$ cat config.mk
export PLATFORM = asap7
export DESIGN_NAME = game_timer
export DESIGN_NICKNAME = d
export VERILOG_FILES = /design/src/rtl/game_timer_pkg.sv /design/src/rtl/game_timer_tick_prescaler.sv /design/src/rtl/game_timer.sv
export SDC_FILE = /design/constraint.sdc
export NUM_CORES = 1
export LEC_CHECK = 0
export BUFFER_PORTS_ARGS = -buffer_cell BUFx2_ASAP7_75t_R
export CAP_MARGIN = 20
export CORE_ASPECT_RATIO = 0.8
export CORE_MARGIN = 1
export CORE_UTILIZATION = 57
export CORNER = TC
export DETAILED_ROUTE_END_ITERATION = 16
export GPL_TIMING_DRIVEN = 0
export PLACE_DENSITY = 0.82
export SETUP_SLACK_MARGIN = 15.0
export SKIP_CTS_REPAIR_TIMING = 1
export SLEW_MARGIN = 20
export SYNTH_ARGS = -nofsm -noshare
export SYNTH_HDL_FRONTEND = slang
export SYNTH_SLANG_ARGS = --single-unit
$ cat constraint.sdc
# times in ps, capacitances in fF
create_clock -name clk -period 735 [get_ports clk]
set_input_delay 0 -clock clk [delete_from_list [all_inputs] [get_ports clk]]
set_output_delay 0 -clock clk [all_outputs]
set_load 2 [all_outputs]
$ cat src/rtl/game_timer_pkg.sv
// Shared state encoding and default constants for the game_timer slice.
package game_timer_pkg;

  typedef enum logic [1:0] {
    IDLE    = 2'd0,
    RUN     = 2'd1,
    PAUSED  = 2'd2,
    EXPIRED = 2'd3
  } state_e;

  localparam int DEF_CNT_W       = 7;
  localparam int DEF_STEP        = 30;
  localparam int DEF_WARN_THRESH = 5;

endpackage

$ cat src/rtl/game_timer_tick_prescaler.sv
// Divides the clock into count ticks: one tick every TICK_DIV enabled clocks.
module tick_prescaler #(
  parameter int TICK_DIV = 1
) (
  input  logic clk,
  input  logic restart,
  input  logic clr,
  input  logic en,
  output logic tick
);

  localparam int PW = (TICK_DIV > 1) ? $clog2(TICK_DIV) : 1;
  localparam logic [PW-1:0] LAST = PW'(TICK_DIV - 1);

  logic [PW-1:0] cnt_q, cnt_d;

  assign tick = en && (cnt_q == LAST);

  // Holding en low without clr freezes the phase so a resume continues from it.
  always_comb begin
    cnt_d = cnt_q;
    if (clr) begin
      cnt_d = '0;
    end else if (en) begin
      cnt_d = tick ? '0 : cnt_q + 1'b1;
    end
  end

  always_ff @(posedge clk or negedge restart) begin
    if (!restart) cnt_q <= '0;
    else          cnt_q <= cnt_d;
  end

endmodule

$ cat src/rtl/game_timer.sv
// Countdown game timer with difficulty-scaled load, pause, bonus time and expiry pulse.
// Optional low-time warning output is built when GAME_TIMER_WARN_EN is defined.
module game_timer
  import game_timer_pkg::*;
#(
  parameter int CNT_W       = DEF_CNT_W,
  parameter int STEP        = DEF_STEP,
  parameter int LEVEL_W     = 2,
  parameter int TICK_DIV    = 1,
  parameter int WARN_THRESH = DEF_WARN_THRESH
) (
  input  logic               clk,
  input  logic               restart,
  input  logic               start,
  input  logic               abort,
  input  logic               pause,
  input  logic [LEVEL_W-1:0] level,
  input  logic               bonus_vld,
  input  logic [CNT_W-1:0]   bonus_amt,
  output logic [CNT_W-1:0]   counter,
  output logic [1:0]         state,
  output logic               expired,
  output logic               warn
);

  localparam int PROD_W = CNT_W + LEVEL_W;
  localparam logic [CNT_W-1:0] MAX_CNT = '1;

  function automatic logic [CNT_W-1:0] calc_max(input logic [LEVEL_W-1:0] lvl);
    logic [PROD_W-1:0] prod;
    prod = PROD_W'(lvl) * PROD_W'(STEP);
    if (prod > PROD_W'(MAX_CNT)) return MAX_CNT;
    return prod[CNT_W-1:0];
  endfunction

  state_e           state_q, state_d;
  logic [CNT_W-1:0] counter_q, counter_d;
  logic             expired_q, expired_d;
  logic             ps_clr, ps_en, tick;
  logic [CNT_W-1:0] max_live;
  logic [CNT_W-1:0] dec_cnt;
  logic [CNT_W:0]   sum_cnt;
  logic [CNT_W-1:0] next_cnt;

  assign max_live = calc_max(level);

  // The prescaler only advances while actively counting; pause freezes it.
  assign ps_en  = (state_q == RUN || state_q == PAUSED) && !pause && !abort && !start;
  assign ps_clr = !(state_q == RUN || state_q == PAUSED) || abort || start;

  tick_prescaler #(.TICK_DIV(TICK_DIV)) u_prescaler (
    .clk     (clk),
    .restart (restart),
    .clr     (ps_clr),
    .en      (ps_en),
    .tick    (tick)
  );

  assign dec_cnt  = counter_q - {{(CNT_W-1){1'b0}}, tick};
  assign sum_cnt  = {1'b0, dec_cnt} + {1'b0, (bonus_vld ? bonus_amt : {CNT_W{1'b0}})};
  assign next_cnt = sum_cnt[CNT_W] ? MAX_CNT : sum_cnt[CNT_W-1:0];

  always_comb begin
    state_d   = state_q;
    counter_d = counter_q;
    expired_d = 1'b0;
    if (abort) begin
      state_d   = IDLE;
      counter_d = max_live;
    end else if (start) begin
      counter_d = max_live;
      if (max_live == '0) begin
        state_d   = EXPIRED;
        expired_d = 1'b1;
      end else begin
        state_d = RUN;
      end
    end else begin
      unique case (state_q)
        IDLE:    counter_d = max_live;
        RUN, PAUSED: begin
          state_d   = pause ? PAUSED : RUN;
          counter_d = next_cnt;
          // Expiry only on a tick; bonus alone never drives the count to zero.
          if (tick && next_cnt == '0) begin
            state_d   = EXPIRED;
            expired_d = 1'b1;
          end
        end
        EXPIRED: counter_d = '0;
        default: state_d = IDLE;
      endcase
    end
  end

  always_ff @(posedge clk or negedge restart) begin
    if (!restart) begin
      state_q   <= IDLE;
      counter_q <= '0;
      expired_q <= 1'b0;
    end else begin
      state_q   <= state_d;
      counter_q <= counter_d;
      expired_q <= expired_d;
    end
  end

`ifdef GAME_TIMER_WARN_EN
  logic warn_q, warn_d;

  // Computed from next-state values so warn lines up with the registered count.
  always_comb begin
    warn_d = (state_d == RUN || state_d == PAUSED) && (counter_d != '0) &&
             (32'(counter_d) <= 32'(WARN_THRESH));
  end

  always_ff @(posedge clk or negedge restart) begin
    if (!restart) warn_q <= 1'b0;
    else          warn_q <= warn_d;
  end

  assign warn = warn_q;
`else
  assign warn = 1'b0;
`endif

  assign counter = counter_q;
  assign state   = state_q;
  assign expired = expired_q;

endmodule

$ cat asap7_excerpts/config.mk
# Excerpt of asap7/config.mk
# A value set with ?= is a default, which the design's own settings replace.
export DONT_USE_CELLS          = *x1p*_ASAP7* *xp*_ASAP7*
export DONT_USE_CELLS          += SDF* ICG*
export MIN_ROUTING_LAYER       ?= M2
export MIN_CLK_ROUTING_LAYER   ?= M4
export MAX_ROUTING_LAYER       ?= M7
$ cat asap7_excerpts/tech.lef
# Excerpt of asap7/lef/asap7_tech_1x_201209.lef
LAYER M1
  TYPE ROUTING ;
  DIRECTION VERTICAL ;
  PITCH 0.036 ;
  WIDTH 0.018 ;
END M1
LAYER M2
  TYPE ROUTING ;
  DIRECTION HORIZONTAL ;
  WIDTH 0.018 ;
  PITCH 0.045 0.036 ;
END M2
LAYER M3
  TYPE ROUTING ;
  DIRECTION VERTICAL ;
  PITCH 0.036 ;
  WIDTH 0.018 ;
END M3
LAYER M4
  TYPE ROUTING ;
  DIRECTION HORIZONTAL ;
  PITCH 0.048 ;
  WIDTH 0.024 ;
END M4
LAYER M5
  TYPE ROUTING ;
  DIRECTION VERTICAL ;
  PITCH 0.048 ;
  WIDTH 0.024 ;
END M5
LAYER M6
  TYPE ROUTING ;
  DIRECTION HORIZONTAL ;
  PITCH 0.064 ;
  WIDTH 0.032 ;
END M6
LAYER M7
  TYPE ROUTING ;
  DIRECTION VERTICAL ;
  PITCH 0.064 ;
  WIDTH 0.032 ;
  TYPE ROUTING ;
  DIRECTION VERTICAL ;
END M7
# Excerpt of asap7/lef/asap7sc7p5t_28_R_1x_220121a.lef
SITE asap7sc7p5t
  CLASS CORE ;
  SIZE 0.054 BY 0.270 ;
END asap7sc7p5t
$ cat asap7_excerpts/setRC.tcl
# Excerpt of asap7/setRC.tcl
# kohm/um and fF/um, for estimates until the routed wires are extracted.
set_layer_rc -layer M2 -resistance 4.62311E-02 -capacitance 1.84542E-01
set_layer_rc -layer M3 -resistance 3.63251E-02 -capacitance 1.53955E-01
set_layer_rc -layer M4 -resistance 2.03083E-02 -capacitance 1.89434E-01
set_layer_rc -layer M5 -resistance 1.93005E-02 -capacitance 1.71593E-01
set_layer_rc -layer M6 -resistance 1.18619E-02 -capacitance 1.76146E-01
set_layer_rc -layer M7 -resistance 1.25311E-02 -capacitance 1.47030E-01
set_wire_rc -signal -resistance 3.23151E-02 -capacitance 1.73323E-01
set_wire_rc -clock -resistance 5.13971E-02 -capacitance 1.44549E-01
$ cat asap7_excerpts/cells.lib
/* Parts of the Liberty data used for synthesis and timing (excerpt, values as in the source). It
   holds, for a selection of cell families, the type with the most total area after synthesis (run
   1). It also covers part of the worst setup path after layout (run 1). Delay tables are given for
   some arcs of that path, cut to the rows and columns near its slews and loads. Where several
   tables fit an arc's edges, the slowest sets its delay; tables that set no delay on this path are
   left out. The other tables are samples, cut to their first index points. All files have the units
   and conditions of the first. Other cells, attributes and tables are omitted. */
/* asap7/lib/NLDM/asap7sc7p5t_AO_RVT_TT_nldm_211120.lib.gz */
library (asap7sc7p5t_AO_RVT_TT_nldm_211120) {
  delay_model : table_lookup;
  capacitive_load_unit (1,ff);
  leakage_power_unit : "1pW";
  time_unit : "1ps";
  voltage_unit : "1V";
  input_threshold_pct_fall : 50;
  input_threshold_pct_rise : 50;
  nom_temperature : 25;
  nom_voltage : 0.7;
  output_threshold_pct_fall : 50;
  output_threshold_pct_rise : 50;
  slew_lower_threshold_pct_fall : 10;
  slew_lower_threshold_pct_rise : 10;
  slew_upper_threshold_pct_fall : 90;
  slew_upper_threshold_pct_rise : 90;
  operating_conditions (PVT_0P7V_25C) {
    process : 1;
    temperature : 25;
    voltage : 0.7;
  }
  lu_table_template (delay_template_7x7_x1) {
    variable_1 : input_net_transition;
    variable_2 : total_output_net_capacitance;
  }
  cell (AO32x1_ASAP7_75t_R) {
    area : 0.11664;
    pin (Y) {
      direction : output;
      function : "(A1 * A2 * A3) + (B1 * B2)";
      max_capacitance : 46.08;
      timing () {
        related_pin : "B1";
        timing_sense : positive_unate;
        timing_type : combinational;
        when : "(A1 * A2 * !A3 * B2)";
        cell_rise (delay_template_7x7_x1) {
          index_1 ("10, 20");
          index_2 ("0.72, 1.44, 2.88");
          values ( \
            "24.3975, 28.3548, 35.023", \
            "27.4928, 31.416, 38.1013" \
          );
        }
      }
    }
    pin (A1) {
      direction : input;
      capacitance : 0.502399;
    }
    pin (A2) {
      direction : input;
      capacitance : 0.416872;
    }
    pin (A3) {
      direction : input;
      capacitance : 0.465327;
    }
    pin (B1) {
      direction : input;
      capacitance : 0.443051;
    }
    pin (B2) {
      direction : input;
      capacitance : 0.401133;
    }
  }
}
/* asap7/lib/NLDM/asap7sc7p5t_INVBUF_RVT_TT_nldm_220122.lib.gz */
library (asap7sc7p5t_INVBUF_RVT_TT_nldm_211120) {
  lu_table_template (delay_template_7x7_x1) {
    variable_1 : input_net_transition;
    variable_2 : total_output_net_capacitance;
  }
  cell (BUFx6f_ASAP7_75t_R) {
    area : 0.1458;
    pin (Y) {
      direction : output;
      function : "A";
      max_capacitance : 184.32;
      timing () {
        related_pin : "A";
        timing_sense : positive_unate;
        timing_type : combinational;
        cell_fall (delay_template_7x7_x1) {
          index_1 ("10, 20, 40");
          index_2 ("2.88, 5.76, 11.52");
          values ( \
            "17.6858, 19.9362, 23.7036", \
            "21.2604, 23.4789, 27.2467", \
            "27.2737, 29.6023, 33.501" \
          );
        }
      }
    }
    pin (A) {
      direction : input;
      capacitance : 1.20287;
    }
  }
  cell (INVx1_ASAP7_75t_R) {
    area : 0.04374;
    leakage_power () {
      value : 51.1588;
    }
    pin (Y) {
      direction : output;
      function : "!A";
      max_capacitance : 46.08;
      timing () {
        related_pin : "A";
        timing_sense : negative_unate;
        timing_type : combinational;
        cell_fall (delay_template_7x7_x1) {
          index_1 ("20, 40, 80, 160");
          index_2 ("0.72, 1.44, 2.88");
          values ( \
            "10.1061, 13.3743, 18.4017", \
            "13.269, 17.8226, 24.5832", \
            "17.3575, 23.7179, 33.1966", \
            "22.5185, 31.2389, 44.3655" \
          );
        }
      }
    }
    pin (A) {
      direction : input;
      capacitance : 0.619928;
    }
  }
}
/* asap7/lib/NLDM/asap7sc7p5t_SEQ_RVT_TT_nldm_220123.lib */
library (asap7sc7p5t_SEQ_RVT_TT_nldm_220123) {
  power_lut_template (passive_power_template_7x1) {
    variable_1 : input_transition_time;
  }
  cell (DFFASRHQNx1_ASAP7_75t_R) {
    area : 0.37908;
    leakage_power () {
      value : 288.555;
    }
    pin (QN) {
      direction : output;
      function : "IQN";
      max_capacitance : 46.08;
    }
    pin (CLK) {
      direction : input;
      capacitance : 0.462899;
      internal_power () {
        when : "(!D * !RESETN * !SETN * !QN)";
        rise_power (passive_power_template_7x1) {
          index_1 ("5, 10");
          values ( \
            "0.267014, 0.264108" \
          );
        }
      }
    }
    pin (D) {
      direction : input;
      capacitance : 0.561679;
    }
    pin (RESETN) {
      direction : input;
      capacitance : 0.73979;
    }
    pin (SETN) {
      direction : input;
      capacitance : 1.07945;
    }
    ff (IQN,IQNN) {
      clear : "!SETN";
      clocked_on : "CLK";
      next_state : "!D";
      preset : "!RESETN";
    }
  }
}
/* asap7/lib/NLDM/asap7sc7p5t_SIMPLE_RVT_TT_nldm_211120.lib.gz */
library (asap7sc7p5t_SIMPLE_RVT_TT_nldm_211120) {
  lu_table_template (delay_template_7x7_x1) {
    variable_1 : input_net_transition;
    variable_2 : total_output_net_capacitance;
  }
  cell (AND2x2_ASAP7_75t_R) {
    area : 0.08748;
    leakage_power () {
      value : 149.786;
    }
    pin (Y) {
      direction : output;
      function : "(A * B)";
      max_capacitance : 92.16;
    }
    pin (A) {
      direction : input;
      capacitance : 0.483326;
    }
    pin (B) {
      direction : input;
      capacitance : 0.526322;
    }
  }
  cell (FAx1_ASAP7_75t_R) {
    area : 0.20412;
    pin (CON) {
      direction : output;
      function : "(!A * !B) + (!A * !CI) + (!B * !CI)";
      max_capacitance : 46.08;
      timing () {
        related_pin : "CI";
        timing_sense : negative_unate;
        timing_type : combinational;
        when : "(!A * B)";
        cell_rise (delay_template_7x7_x1) {
          index_1 ("20, 40, 80");
          index_2 ("2.88, 5.76");
          values ( \
            "40.3977, 63.193", \
            "47.0042, 69.6555", \
            "60.2238, 83.0802" \
          );
        }
      }
    }
    pin (SN) {
      direction : output;
      function : "(A * B * !CI) + (A * !B * CI) + (!A * B * CI) + (!A * !B * !CI)";
      max_capacitance : 46.08;
    }
    pin (A) {
      direction : input;
      capacitance : 1.82696;
    }
    pin (B) {
      direction : input;
      capacitance : 1.99671;
    }
    pin (CI) {
      direction : input;
      capacitance : 1.49446;
    }
  }
  cell (NAND2x1_ASAP7_75t_R) {
    area : 0.08748;
    leakage_power () {
      value : 91.2355;
    }
    pin (Y) {
      direction : output;
      function : "(!A) + (!B)";
      max_capacitance : 46.08;
      timing () {
        related_pin : "A";
        timing_sense : negative_unate;
        timing_type : combinational;
        cell_rise (delay_template_7x7_x1) {
          index_1 ("10, 20");
          index_2 ("0.72, 1.44, 2.88");
          values ( \
            "12.0925, 15.154, 20.9162", \
            "15.7507, 18.7545, 24.5881" \
          );
        }
      }
    }
    pin (A) {
      direction : input;
      capacitance : 0.990183;
    }
    pin (B) {
      direction : input;
      capacitance : 0.990331;
    }
  }
  cell (OR2x2_ASAP7_75t_R) {
    area : 0.08748;
    pin (Y) {
      direction : output;
      function : "(A) + (B)";
      max_capacitance : 92.16;
      timing () {
        related_pin : "A";
        timing_sense : positive_unate;
        timing_type : combinational;
        cell_fall (delay_template_7x7_x1) {
          index_1 ("10, 20, 40");
          index_2 ("1.44, 2.88, 5.76");
          values ( \
            "24.6665, 28.09, 33.7801", \
            "27.2694, 30.695, 36.3814", \
            "31.9169, 35.3714, 41.1203" \
          );
        }
      }
    }
    pin (A) {
      direction : input;
      capacitance : 0.506717;
    }
    pin (B) {
      direction : input;
      capacitance : 0.520764;
    }
  }
  cell (XNOR2x1_ASAP7_75t_R) {
    area : 0.17496;
    pin (Y) {
      direction : output;
      function : "(A * B) + (!A * !B)";
      max_capacitance : 46.08;
      timing () {
        related_pin : "A";
        timing_sense : positive_unate;
        timing_type : combinational;
        when : "B";
        cell_fall (delay_template_7x7_x1) {
          index_1 ("10, 20");
          index_2 ("0.72, 1.44, 2.88");
          values ( \
            "19.3918, 21.6212, 25.8281", \
            "22.6639, 24.9484, 29.152" \
          );
        }
      }
    }
    pin (A) {
      direction : input;
      capacitance : 1.51956;
    }
    pin (B) {
      direction : input;
      capacitance : 1.51635;
    }
  }
  cell (XNOR2x2_ASAP7_75t_R) {
    area : 0.16038;
    leakage_power () {
      value : 236.537;
    }
    pin (Y) {
      direction : output;
      function : "(A * B) + (!A * !B)";
      max_capacitance : 92.16;
    }
    pin (A) {
      direction : input;
      capacitance : 0.972655;
    }
    pin (B) {
      direction : input;
      capacitance : 0.940348;
    }
  }
}
=== Cells and area after synthesis (run 1), for the excerpt's cell types ===
{| class="wikitable"
|+ Cells by type
! cell !! number !! total area (µm²)
|-
| DFFASRHQNx1 || 11 || 4.170
|-
| XNOR2x2 || 15 || 2.406
|-
| AND2x2 || 16 || 1.400
|-
| NAND2x1 || 15 || 1.312
|-
| INVx1 || 21 || 0.919
|-
| BUFx6f || 4 || 0.583
|-
| FAx1 || 2 || 0.408
|-
| OR2x2 || 4 || 0.350
|-
| XNOR2x1 || 2 || 0.350
|-
| AO32x1 || 2 || 0.233
|-
| other types (25) || 62 || 6.867
|-
| total || 154 || 18.998
|}

=== Slew, load and delay along the final worst setup path (run 1) ===
Loads are pin plus wire capacitance. Wire resistance can move a delay away from a plain table lookup.

* Path type: register -> register
* Launch clock arrival: 40.9 ps

{| class="wikitable"
|+ Arc by arc
! cell !! arc !! edge in and out !! input wire delay (ps) !! input slew (ps) !! load (fF) !! cell delay (ps)
|-
| DFFASRHQNx1 || CLK->QN || rise->fall || 0.0 || 21.4 || 1.29 || 62.3
|-
| BUFx6f || A->Y || fall->fall || 0.1 || 26.2 || 6.32 || 25.2
|-
| XNOR2x1 || A->Y || fall->fall || 1.4 || 13.7 || 1.30 || 22.4
|-
| OR4x1 || B->Y || fall->fall || 0.1 || 14.9 || 1.25 || 39.4
|-
| BUFx6f || A->Y || fall->fall || 0.1 || 17.8 || 6.21 || 22.7
|-
| XNOR2x2 || B->Y || fall->fall || 0.7 || 12.4 || 2.00 || 29.3
|-
| FAx1 || A->CON || fall->rise || 0.2 || 14.5 || 1.35 || 27.4
|-
| INVx1 || A->Y || rise->fall || 0.1 || 43.2 || 1.63 || 19.1
|-
| FAx1 || CI->CON || fall->rise || 0.1 || 21.5 || 3.87 || 48.5
|-
| INVx1 || A->Y || rise->fall || 0.5 || 86.0 || 1.70 || 26.0
|-
| AND3x1 || A->Y || fall->fall || 0.1 || 30.4 || 1.48 || 24.1
|-
| OAI21x1 || B->Y || fall->rise || 0.1 || 14.4 || 0.77 || 8.8
|-
| AND4x1 || D->Y || rise->rise || 0.1 || 19.8 || 0.93 || 33.2
|-
| AND4x1 || B->Y || rise->rise || 0.1 || 16.3 || 2.41 || 39.2
|-
| OA21x2 || A1->Y || rise->rise || 0.2 || 29.5 || 2.02 || 29.9
|-
| AOI221x1 || C->Y || rise->fall || 0.1 || 15.0 || 1.43 || 17.2
|-
| OR2x2 || A->Y || fall->fall || 0.1 || 31.4 || 1.28 || 29.5
|-
| BUFx6f || A->Y || fall->fall || 0.1 || 10.9 || 7.88 || 21.3
|-
| NAND2x1 || A->Y || fall->rise || 0.7 || 14.5 || 0.59 || 13.2
|-
| AO32x1 || B1->Y || rise->rise || 0.0 || 13.2 || 0.73 || 25.4
|-
| BUFx2 || A->Y || rise->rise || 0.1 || 13.7 || 0.78 || 18.6
|}

* Arrival time: 628.6 ps
* Data required time: 762.0 ps
* Path slack: 133.4 ps

==> Implementation_results.wiki, run 1 <==
{| class="wikitable"
! Metric !! Value
|-
| Status || complete, no violations
|-
| CTS HTree Levels || 1
|-
| TritonCTS clock tree || built
|-
| Count of pins on the block boundary || 26
|-
| Pin count of the biggest net entering global routing || 12
|-
| Int Power || 35.8 µW
|-
| Hold crit path type || in -> async
|-
| RSZ-0062 raised after global routing || false
|-
| Category of the critical setup timing path || reg -> reg
|-
| Ant diodes || 0
|-
| Vias in the first global route || 1371
|-
| Number of clock sinks || 11
|-
| Effective utilization at floorplan || 60.8%
|-
| DRC viols || 0
|-
| Reported max-cap violation count || 0
|-
| Root buf cell || BUFx2_ASAP7_75t_R
|-
| Startpoint of the most critical register-to-register path || state[1]$_DFFE_PN0P_
|-
| PwrDens || 2590 mW/mm²
|-
| Relative slew margins || 73.1%
|-
| Cell chain of the critical path || BUFx6f > XNOR2x1 > OR4x1 > BUFx6f > XNOR2x2 > FAx1 > INVx1 > FAx1 > INVx1 > AND3x1 > OAI21x1 > AND4x1 > AND4x1 > OA21x2 > AOI221x1 > OR2x2 > BUFx6f > NAND2x1 > AO32x1 > BUFx2
|-
| Number of standard-cell rows in the floorplan || 18
|-
| First-pass iteration count of the detailed router || 4
|-
| Fin util || 74.2%
|-
| Proportion of layout cells with a drive suffix above 1 || 44.8%
|-
| Final Routed Wirelength || 378 µm
|-
| Count of routing violations after the opening detailed-route iteration || 27
|-
| Routed len/inst || 1.59 µm
|-
| Number of instances in the synthesized netlist || 154
|-
| Slowest-stage cell, CP || DFFASRHQNx1_ASAP7_75t_R
|-
| Largest driver fanout on the critical path || 9
|-
| Leakage power of the design || 0.0173 µW
|-
| Power after layout || 60.1 µW
|-
| Full die area || 60.6 µm²
|-
| Syn-to-layout area delta || 22.0%
|-
| Area of the mapped netlist || 19.0 µm²
|-
| Nature of the critical path startpoint || flip-flop
|-
| Global-route wire length before repair || 602 µm
|-
| Terminus of the critical flop-to-flop path || counter[6]$_DFF_PN0_
|-
| Syn_area_per_cell || 0.123 µm²
|-
| Global placement routability congestion || 0.484
|-
| Fraction of power spent switching nets || 40.3%
|-
| Count of yosys warnings during synthesis || 1
|-
| Number of endpoints failing setup at the final stage || 0
|-
| Final hold violation count || 0
|-
| Most common cell type on the critical path || BUFx6f_ASAP7_75t_R
|-
| CTS buffer count || 3
|-
| Total grt overflow || 0
|-
| Tmin final || 602 ps
|-
| Proportion of power drawn by flip-flops and latches || 25.6%
|-
| Core region area || 31.2 µm²
|-
| Final Cycle Share || 81.9%
|-
| Largest buffer count on any clock path || 2
|-
| Internal reg-to-reg setup slack || 133 ps
|-
| Via density per instance || 6.40
|-
| CP max stage delay || 62 ps
|-
| Share of power burned in combinational logic || 55.3%
|-
| Final worst clock skew || 2.68 ps
|-
| Clock network fraction of design power || 19.1%
|-
| Type of destination of the critical path || flip-flop
|-
| Distinct cells, synth || 35
|-
| Setup ws final || 133 ps
|-
| DP Worst Slack || 146 ps
|-
| Post-detailed-route count of antenna-violating nets || 0
|-
| Global routing usage summed across all routing layers || 7.91%
|-
| Setup TNS || 0 ps
|-
| Arrival time of the worst setup path || 629 ps
|-
| R2R cell count || 20
|-
| Net total in the final layout || 219
|-
| Final HPWL from detailed placement || 301 µm
|-
| Die height || 7.16 µm
|-
| Vias || 1517
|-
| Switching Power || 24.2 µW
|-
| Worst Max-Slew Pin Slew || 86.0 ps
|-
| Clock transition at the registers of the reported paths || 21 ps
|-
| Pins Over Slew Limit || 0
|-
| Worst skew pair latency || 41 ps
|-
| Die X || 8.45 µm
|-
| Sequential element share of the synthesized area || 21.9%
|-
| Endpoint required time on the critical path || 762 ps
|-
| Peak supply drop || 671 µV
|-
| Seq cells post-synth || 11
|-
| Timing-limited maximum frequency || 1660 MHz
|-
| Buffers added on ports || 23
|}
[placed cells by master, fill, tap and decap left out, types with 3 or more instances in the layout]
cell                     instances
DFFASRHQNx1_ASAP7_75t_R         11
BUFx2_ASAP7_75t_R               39
NOR2x1_ASAP7_75t_R               3
OR2x2_ASAP7_75t_R                4
AO21x1_ASAP7_75t_R               8
INVx1_ASAP7_75t_R               21
TIEHIx1_ASAP7_75t_R             11
OR3x1_ASAP7_75t_R                4
XNOR2x2_ASAP7_75t_R             15
AND4x1_ASAP7_75t_R               5
OAI21x1_ASAP7_75t_R              4
AND2x2_ASAP7_75t_R              16
AO221x1_ASAP7_75t_R              4
OA21x2_ASAP7_75t_R               4
OR4x1_ASAP7_75t_R                4
BUFx6f_ASAP7_75t_R               4
AND3x1_ASAP7_75t_R               3
MAJx2_ASAP7_75t_R                3
NAND2x1_ASAP7_75t_R             15
[metrics by stage]
stage,hold slack [ps],std cells,cell area [µm²]
after floorplan,-21.2,164,19.4
after global placement,4.67,223,22.2
after detailed placement,5.15,223,22.2
after CTS,-43.5,227,22.5
after global routing,2.88,237,23.2
final,1.78,237,23.2
[synthesized netlist by cell type, drive strengths merged]
library cell | number | area [µm²]
AOI21 | 2 | 0.233
AND2 | 16 | 1.40
OR3 | 4 | 0.350
INV | 22 | 0.977
NOR3 | 1 | 0.160
NAND3 | 1 | 0.160
OR4 | 4 | 0.408
MAJ | 3 | 0.394
DFFASRHQN | 11 | 4.17
OA211 | 1 | 0.117
AO32 | 2 | 0.233
OR5 | 2 | 0.233
AOI221 | 2 | 0.408
NOR2 | 3 | 0.262
XNOR2 | 17 | 2.76
AND4 | 6 | 0.627
OR2 | 4 | 0.350
AND3 | 3 | 0.262
TIEHI | 1 | 0.0437
BUF | 6 | 0.729
FA | 2 | 0.408
AND5 | 2 | 0.233
AO221 | 4 | 0.583
TIELO | 1 | 0.0437
OA21 | 4 | 0.408
AO21 | 8 | 0.700
AO31 | 1 | 0.233
OAI21 | 4 | 0.467
XOR2 | 2 | 0.335
NAND2 | 15 | 1.31
[kinds of logic after synthesis]
| logic type | Yosys count | share of synthesized area (%) |
|---|---|---|
| and+or+nand+nor | 61 | 30.3 |
| adders and majority gates | 5 | 4.22 |
| AOI/OAI and AO/OA | 28 | 17.8 |
| other | 2 | 0.460 |
| buffers and inverters | 28 | 8.98 |
| DFF | 11 | 21.9 |
| xor gates and xnor gates | 19 | 16.3 |
[critical path: cells and delay by family, from the launching register on]
family                     cells  cell delay, ps
DFF                            1              62
adders and majority gates      2              76
xor gates and xnor gates       2              52
AOI/OAI and AO/OA              4              81
buffers and inverters          6             133
and+or+nand+nor                6             179
[power groups by stage]
stage	combinational (µW)	clock, µW	sequential (µW)
after global routing	34.7	12.3	15.5
after floorplan	26.5	0	15.5
after detailed placement	32.1	0	15.7
after CTS	32.2	11.6	15.4
final	33.2	11.5	15.4
after global placement	31.7	0	15.7
[flip-flops by register name, summed over array words and instances (netlist names)]
name and cells:
counter 7, expired 1, state 2, u_prescaler.cnt_q 1
[cell type report]
type                       count  area (µm²)
buffer                         6       0.729
inverter                      22       0.977
clock buffer                   4       0.292
tie                           12       0.525
tap                           36        1.05
multi-input combinational    113        13.0
timing repair buffer          33        2.41
sequential                    11        4.17
fill                         175        8.05
[per-layer routing]
layer | vias to the layer above | GRT usage (%) | wire length, µm
M1 | 594 | - | -
M2 | 792 | 18.2 | 140
M3 | 112 | 15.2 | 180
M4 | 19 | 3.11 | 45
M5 | 0 | 2.30 | 13
M6 | 0 | 0 | 0
M7 | - | 0 | 0
[worst max-delay path by stage]
stage / slack (ps) / cells past startpoint / from / to
5_1_grt: 114 / 20 / state[0]$_DFFE_PN0P_ / counter[6]$_DFF_PN0_
3_3_place_gp: 152 / 18 / state[1]$_DFFE_PN0P_ / state[1]$_DFFE_PN0P_
4_1_cts: 143 / 18 / state[0]$_DFFE_PN0P_ / state[1]$_DFFE_PN0P_
6_report: 133 / 20 / state[1]$_DFFE_PN0P_ / counter[6]$_DFF_PN0_
3_5_place_dp: 146 / 18 / state[1]$_DFFE_PN0P_ / state[1]$_DFFE_PN0P_
2_1_floorplan: 176 / 18 / state[0]$_DFFE_PN0P_ / state[1]$_DFFE_PN0P_
No activity file was read; power rests on OpenSTA's default activity.
==> run 2: changes to the inputs <==
==> constraint.sdc (replaced) <==
# times in ps, capacitances in fF
create_clock -name clk -period 578 [get_ports clk]
set_input_delay 0 -clock clk [delete_from_list [all_inputs] [get_ports clk]]
set_output_delay 0 -clock clk [all_outputs]
set_load 2 [all_outputs]
==> run 2 against run 1 <==
Against the previous run: first-iteration DRC count up 74%; flip-flop and latch count unchanged; register-to-register slack worse by 120 ps; worst hold slack better by 0.10 ps; setup slack worse by 120 ps; fmax up 6.4%; critical path type unchanged.
==> Implementation_results.wiki, run 2 (synthesis gave the netlist of run 1 again) <==
{| class="wikitable"
! Metric !! Value
|-
| Status || complete, no violations
|-
| M2 routed wirelength after detailed routing || 150 µm
|-
| Most common cell type on the critical path || BUFx6f_ASAP7_75t_R
|-
| Pins Over Slew Limit || 0
|-
| Detailed-routed wire length on M4 || 45 µm
|-
| PwrDens || 3260 mW/mm²
|-
| CP startpoint || state[1]$_DFFE_PN0P_
|-
| Most frequent cells in the layout || BUFx2_ASAP7_75t_R, INVx1_ASAP7_75t_R, AND2x2_ASAP7_75t_R
|-
| Post-detailed-route count of antenna-violating nets || 0
|-
| Root buf cell || BUFx2_ASAP7_75t_R
|-
| Arrival time of the worst setup path || 588 ps
|-
| Number of standard-cell rows in the floorplan || 18
|-
| Worst Max-Slew Pin Slew || 61.5 ps
|-
| First-pass iteration count of the detailed router || 2
|-
| Final HPWL from detailed placement || 301 µm
|-
| Die height || 7.16 µm
|-
| Vias in the first global route || 1371
|-
| Number of clock sinks || 11
|-
| Most common cell after layout, fill and taps aside || BUFx2_ASAP7_75t_R
|-
| Wire length on M3 || 204 µm
|-
| Peak supply drop || 901 µV
|-
| Slowest-stage cell, CP || DFFASRHQNx1_ASAP7_75t_R
|-
| Effective utilization at floorplan || 60.8%
|-
| Top delay family on crit path || simple AND/OR/NAND/NOR gates
|-
| Pin count of the biggest net entering global routing || 12
|-
| Worst skew pair latency || 41 ps
|-
| Final Routed Wirelength || 417 µm
|-
| Buffers added on ports || 23
|-
| Hold crit path type || in -> async
|-
| Count of pins on the block boundary || 26
|-
| Ant diodes || 0
|-
| Net total in the final layout || 230
|-
| Final worst clock skew || 2.70 ps
|-
| Cell chain of the critical path || BUFx6f > XNOR2x1 > OR4x1 > BUFx6f > XNOR2x2 > FAx1 > INVx1 > FAx1 > INVx1 > AND3x1 > OAI21x1 > AND4x1 > AND4x1 > OA21x2 > AOI221x1 > OR2x2 > BUFx6f > AO221x1 > NAND2x1
|-
| Startpoint of the most critical register-to-register path || state[1]$_DFFE_PN0P_
|-
| TritonCTS clock tree || built
|-
| Core region area || 31.2 µm²
|-
| Relative slew margins || 80.8%
|-
| RSZ-0062 raised after global routing || true
|-
| Syn-to-layout area delta || 28.5%
|-
| Global routing usage summed across all routing layers || 7.91%
|-
| Count of routing violations after the opening detailed-route iteration || 47
|-
| Final hold violation count || 0
|-
| Total buffers and inverters traversed by the critical path || 5
|-
| Fin util || 78.2%
|-
| Flip-flop count of the largest register, all copies and words added || 7
|-
| Endpoint required time on the critical path || 601 ps
|-
| Power after layout || 79.5 µW
|-
| CTS buffer count || 3
|-
| Leakage power of the design || 0.0194 µW
|-
| Number of endpoints failing setup at the final stage || 0
|-
| DP Worst Slack || -10.6 ps
|-
| Category of the critical setup timing path || reg -> reg
|-
| Global placement routability congestion || 0.484
|-
| CP max stage delay || 62 ps
|-
| Global-route wire length before repair || 602 µm
|-
| Total grt overflow || 0
|-
| Setup ws final || 12.8 ps
|-
| Proportion of layout cells with a drive suffix above 1 || 49.1%
|-
| Full die area || 60.6 µm²
|-
| DRC viols || 0
|-
| CTS HTree Levels || 1
|-
| Routed len/inst || 1.68 µm
|-
| Largest buffer count on any clock path || 2
|-
| Type of destination of the critical path || flip-flop
|-
| Timing-limited maximum frequency || 1770 MHz
|-
| Vias || 1564
|-
| Clock transition at the registers of the reported paths || 22 ps
|-
| Nature of the critical path startpoint || flip-flop
|-
| Tmin final || 565 ps
|-
| Final Cycle Share || 97.8%
|-
| Via density per instance || 6.31
|-
| Largest driver fanout on the critical path || 5
|-
| Die X || 8.45 µm
|-
| Reported max-cap violation count || 0
|}
## run 2: changes by cell type in the layout (fill, tap and decap cells not counted), sizes merged
cell,previous run,this run
BUF,43,54
## run 2: cell type report
| class | instances | area (µm²) |
|---|---|---|
| Multi-Input combinational cell | 113 | 13.3 |
| Fill cell | 159 | 6.82 |
| Sequential cell | 11 | 4.17 |
| Timing Repair Buffer | 44 | 3.38 |
| Tap cell | 36 | 1.05 |
| Inverter | 22 | 0.977 |
| Buffer | 6 | 0.729 |
| Tie cell | 12 | 0.525 |
| Clock buffer | 4 | 0.292 |
## run 2: path summary, 6_finish.rpt
kind                                                       to  slack, ps  cells past startpoint
worst min-delay path                     state[1]$_DFFE_PN0P_          2                      4
worst min register to register  u_prescaler.cnt_q$_DFFE_PN0P_         75                      2
worst max-delay path                     counter[2]$_DFF_PN0_         13                     19
max in group asynchronous                counter[2]$_DFF_PN0_        557                      4
min in group clk                         counter[6]$_DFF_PN0_          5                      3
worst max register to register           counter[2]$_DFF_PN0_         13                     19
## run 2: power by group
group / total, µW / leakage, µW / internal, µW / switching (µW)
Combinational: 45.3 / 0.0174 / 22.5 / 22.8
Sequential: 19.6 / 0.00181 / 17.8 / 1.72
Clock: 14.6 / 0.000273 / 7.00 / 7.63
## run 2: per-stage QoR
step | TNS [ps] | instances | instance area, µm² | hold slack, ps
6_report | 0 | 248 | 24.4 | 1.88
2_1_floorplan | 0 | 164 | 19.4 | -21.2
3_3_place_gp | -11.8 | 223 | 22.2 | 4.67
4_1_cts | -51.3 | 227 | 22.5 | -43.5
3_5_place_dp | -30.6 | 223 | 22.2 | 5.15
5_1_grt | -6.98 | 248 | 24.4 | 2.77
## run 2: routing by layer
layer | vias to the layer above | part of all wire, % | track usage (%)
M4 | 17 | 11 | 3.11
M1 | 617 | - | -
M3 | 108 | 49 | 15.2
M6 | 0 | 0 | 0
M5 | 0 | 4.1 | 2.30
M2 | 822 | 36 | 18.2
M7 | - | 0 | 0
## run 2: tightest hold or removal path, stage by stage
cell               delay (ps)
BUFx2_ASAP7_75t_R          13
BUFx2_ASAP7_75t_R          16
BUFx2_ASAP7_75t_R          15
BUFx2_ASAP7_75t_R          32
==> run 3: changes to the inputs <==
--- a/config.mk
+++ b/config.mk
@@ -9,11 +9,11 @@
 export CAP_MARGIN = 20
 export CORE_ASPECT_RATIO = 0.8
 export CORE_MARGIN = 1
-export CORE_UTILIZATION = 57
+export CORE_UTILIZATION = 61
 export CORNER = TC
 export DETAILED_ROUTE_END_ITERATION = 16
 export GPL_TIMING_DRIVEN = 0
-export PLACE_DENSITY = 0.82
+export PLACE_DENSITY = 0.87
 export SETUP_SLACK_MARGIN = 15.0
 export SKIP_CTS_REPAIR_TIMING = 1
 export SLEW_MARGIN = 20
==> constraint.sdc (replaced) <==
# times in ps, capacitances in fF
create_clock -name clk -period 710 [get_ports clk]
set_input_delay 0 -clock clk [delete_from_list [all_inputs] [get_ports clk]]
set_output_delay 0 -clock clk [all_outputs]
set_load 2 [all_outputs]
==> run 3 against run 2 <==
Against the previous run: setup slack gained 91 ps; cell count shrank 4.0%; die area down 4.9%; first-iteration DRC count fell by 13%; sequential power decreased by 18%; global-route usage up 0.55 points; non-clock buffer count decreased by 10; combinational power decreased by 23%; count of clock-buffer cells in the layout stayed put; power is 21% lower; sequential share of layout area up 0.85 points; flip-flop and latch count did not move; critical endpoint is now counter[5]$_DFF_PN0_; largest power group unchanged; highest routed layer unchanged.
==> Implementation_results.wiki, run 3 (synthesis gave the netlist of run 1 again) <==
{| class="wikitable"
! Metric !! Value
|-
| Slowest-stage cell, CP || DFFASRHQNx1_ASAP7_75t_R
|-
| Type of destination of the critical path || flip-flop
|-
| Largest buffer count on any clock path || 2
|-
| Syn-to-layout area delta || 22.4%
|-
| Top delay family on crit path || simple AND/OR/NAND/NOR gates
|-
| DRC viols || 0
|-
| Tmin final || 606 ps
|-
| Cell chain of the critical path || BUFx6f > XNOR2x1 > OR4x1 > BUFx6f > XNOR2x2 > FAx1 > INVx1 > FAx1 > INVx1 > AND3x1 > OAI21x1 > AND4x1 > AND4x1 > OA21x2 > AOI221x1 > OR2x2 > BUFx6f > NAND2x1 > AO32x1 > BUFx2
|-
| Net total in the final layout || 220
|-
| Core region area || 30.2 µm²
|-
| Pin count of the biggest net entering global routing || 12
|-
| Final HPWL from detailed placement || 312 µm
|-
| Top routing layer in use || M5
|-
| Timing-limited maximum frequency || 1650 MHz
|-
| Peak supply drop || 811 µV
|-
| Full die area || 57.6 µm²
|-
| Global-route wire length before repair || 633 µm
|-
| Worst skew pair latency || 41 ps
|-
| Total grt overflow || 0
|-
| Clock transition at the registers of the reported paths || 21 ps
|-
| Hold crit path type || in -> async
|-
| Final hold violation count || 0
|-
| Setup TNS || 0 ps
|-
| CTS buffer count || 3
|-
| Largest driver fanout on the critical path || 9
|-
| PwrDens || 2700 mW/mm²
|-
| Ant diodes || 0
|-
| Effective utilization at floorplan || 62.9%
|-
| Number of clock sinks || 11
|-
| M2 routed wirelength after detailed routing || 131 µm
|-
| Category of the critical setup timing path || reg -> reg
|-
| Final Routed Wirelength || 401 µm
|-
| Final Cycle Share || 85.4%
|-
| CP max stage delay || 63 ps
|-
| Endpoint required time on the critical path || 737 ps
|-
| First-pass iteration count of the detailed router || 2
|-
| Global routing usage summed across all routing layers || 8.46%
|-
| Leakage power of the design || 0.0174 µW
|-
| Final Hold Slack || 1.04 ps
|-
| Die X || 8.24 µm
|-
| DP Worst Slack || 118 ps
|-
| Count of routing violations after the opening detailed-route iteration || 41
|-
| Global placement routability congestion || 0.490
|-
| Routed len/inst || 1.68 µm
|-
| Wire length on M3 || 207 µm
|-
| Worst Max-Slew Pin Slew || 82.4 ps
|-
| Root buf cell || BUFx2_ASAP7_75t_R
|-
| Die height || 6.99 µm
|-
| Count of pins on the block boundary || 26
|-
| Pins Over Slew Limit || 0
|-
| Most common cell type on the critical path || BUFx6f_ASAP7_75t_R
|-
| R2R cell count || 20
|-
| Most common cell after layout, fill and taps aside || BUFx2_ASAP7_75t_R
|-
| Vias in the first global route || 1448
|-
| TritonCTS clock tree || built
|-
| Detailed-routed wire length on M4 || 48 µm
|-
| Most frequent cells in the layout || BUFx2_ASAP7_75t_R, INVx1_ASAP7_75t_R, AND2x2_ASAP7_75t_R
|-
| Area after DPL || 22.2 µm²
|-
| Status || complete, no violations
|-
| Number of endpoints failing setup at the final stage || 0
|-
| Nature of the critical path startpoint || flip-flop
|-
| Final design instance area without fill || 23.3 µm²
|-
| CTS HTree Levels || 1
|-
| Post-detailed-route count of antenna-violating nets || 0
|-
| RSZ-0062 raised after global routing || false
|-
| Via density per instance || 6.48
|-
| Vias || 1543
|-
| Setup ws final || 104 ps
|-
| Flip-flop count of the largest register, all copies and words added || 7
|-
| Final worst clock skew || 2.50 ps
|-
| Path length in cells of the critical path || 20
|-
| Buffers added on ports || 23
|-
| Total buffers and inverters traversed by the critical path || 6
|-
| Arrival time of the worst setup path || 633 ps
|-
| Reported max-cap violation count || 0
|-
| Proportion of layout cells with a drive suffix above 1 || 45.0%
|-
| Relative slew margins || 74.3%
|-
| Count of fill cells added during filler insertion || 159
|-
| Number of standard-cell rows in the floorplan || 18
|}
==> run 3: through the flow <==
stage / std cells / power (µW) / utilization (%)
global placement: 223 / 49.0 / 73.4
finish: 238 / 62.8 / 77.1
global route: 238 / 65.0 / 77.1
detailed placement: 223 / 49.6 / 73.4
CTS: 227 / 61.3 / 74.4
floorplan: 164 / 43.5 / -
==> run 3: cell type report <==
cell class	count	area, µm²	share of cell area [%]
Multi-Input combinational cell	113	13.0	56.1
Sequential cell	11	4.17	17.9
Timing Repair Buffer	34	2.48	10.7
Tap cell	36	1.05	4.51
Inverter	22	0.977	4.20
Buffer	6	0.729	3.13
Tie cell	12	0.525	2.26
Clock buffer	4	0.292	1.25
==> run 3: worst min-delay path, cell delays in order <==
cell               delay, ps
BUFx2_ASAP7_75t_R         13
BUFx2_ASAP7_75t_R         15
BUFx2_ASAP7_75t_R         15
BUFx2_ASAP7_75t_R         32
==> run 3: path summary, 6_finish.rpt <==
| check | slack (ps) | to | start |
|---|---|---|---|
| hold reg to reg | 74 | u_prescaler.cnt_q$_DFFE_PN0P_ | u_prescaler.cnt_q$_DFFE_PN0P_ |
| setup reg to reg | 104 | counter[5]$_DFF_PN0_ | state[0]$_DFFE_PN0P_ |
| max in group asynchronous | 690 | counter[1]$_DFF_PN0_ | restart |
| setup / recovery | 104 | counter[5]$_DFF_PN0_ | state[0]$_DFFE_PN0P_ |
| hold / removal | 1 | expired$_DFF_PN0_ | restart |
| min in group clk | 5 | state[1]$_DFFE_PN0P_ | abort |
==> run 3: report_power, final <==
group	switching (µW)	internal (µW)
combinational	17.9	17.0
clock	6.26	5.70
sequential	1.42	14.5
==> run 3: layer usage <==
layer,GRT usage (%),up-vias
M1,-,595
M2,18.1,812
M3,18.3,112
M4,3.24,24
M5,1.29,0
M6,0,0
M7,0,-
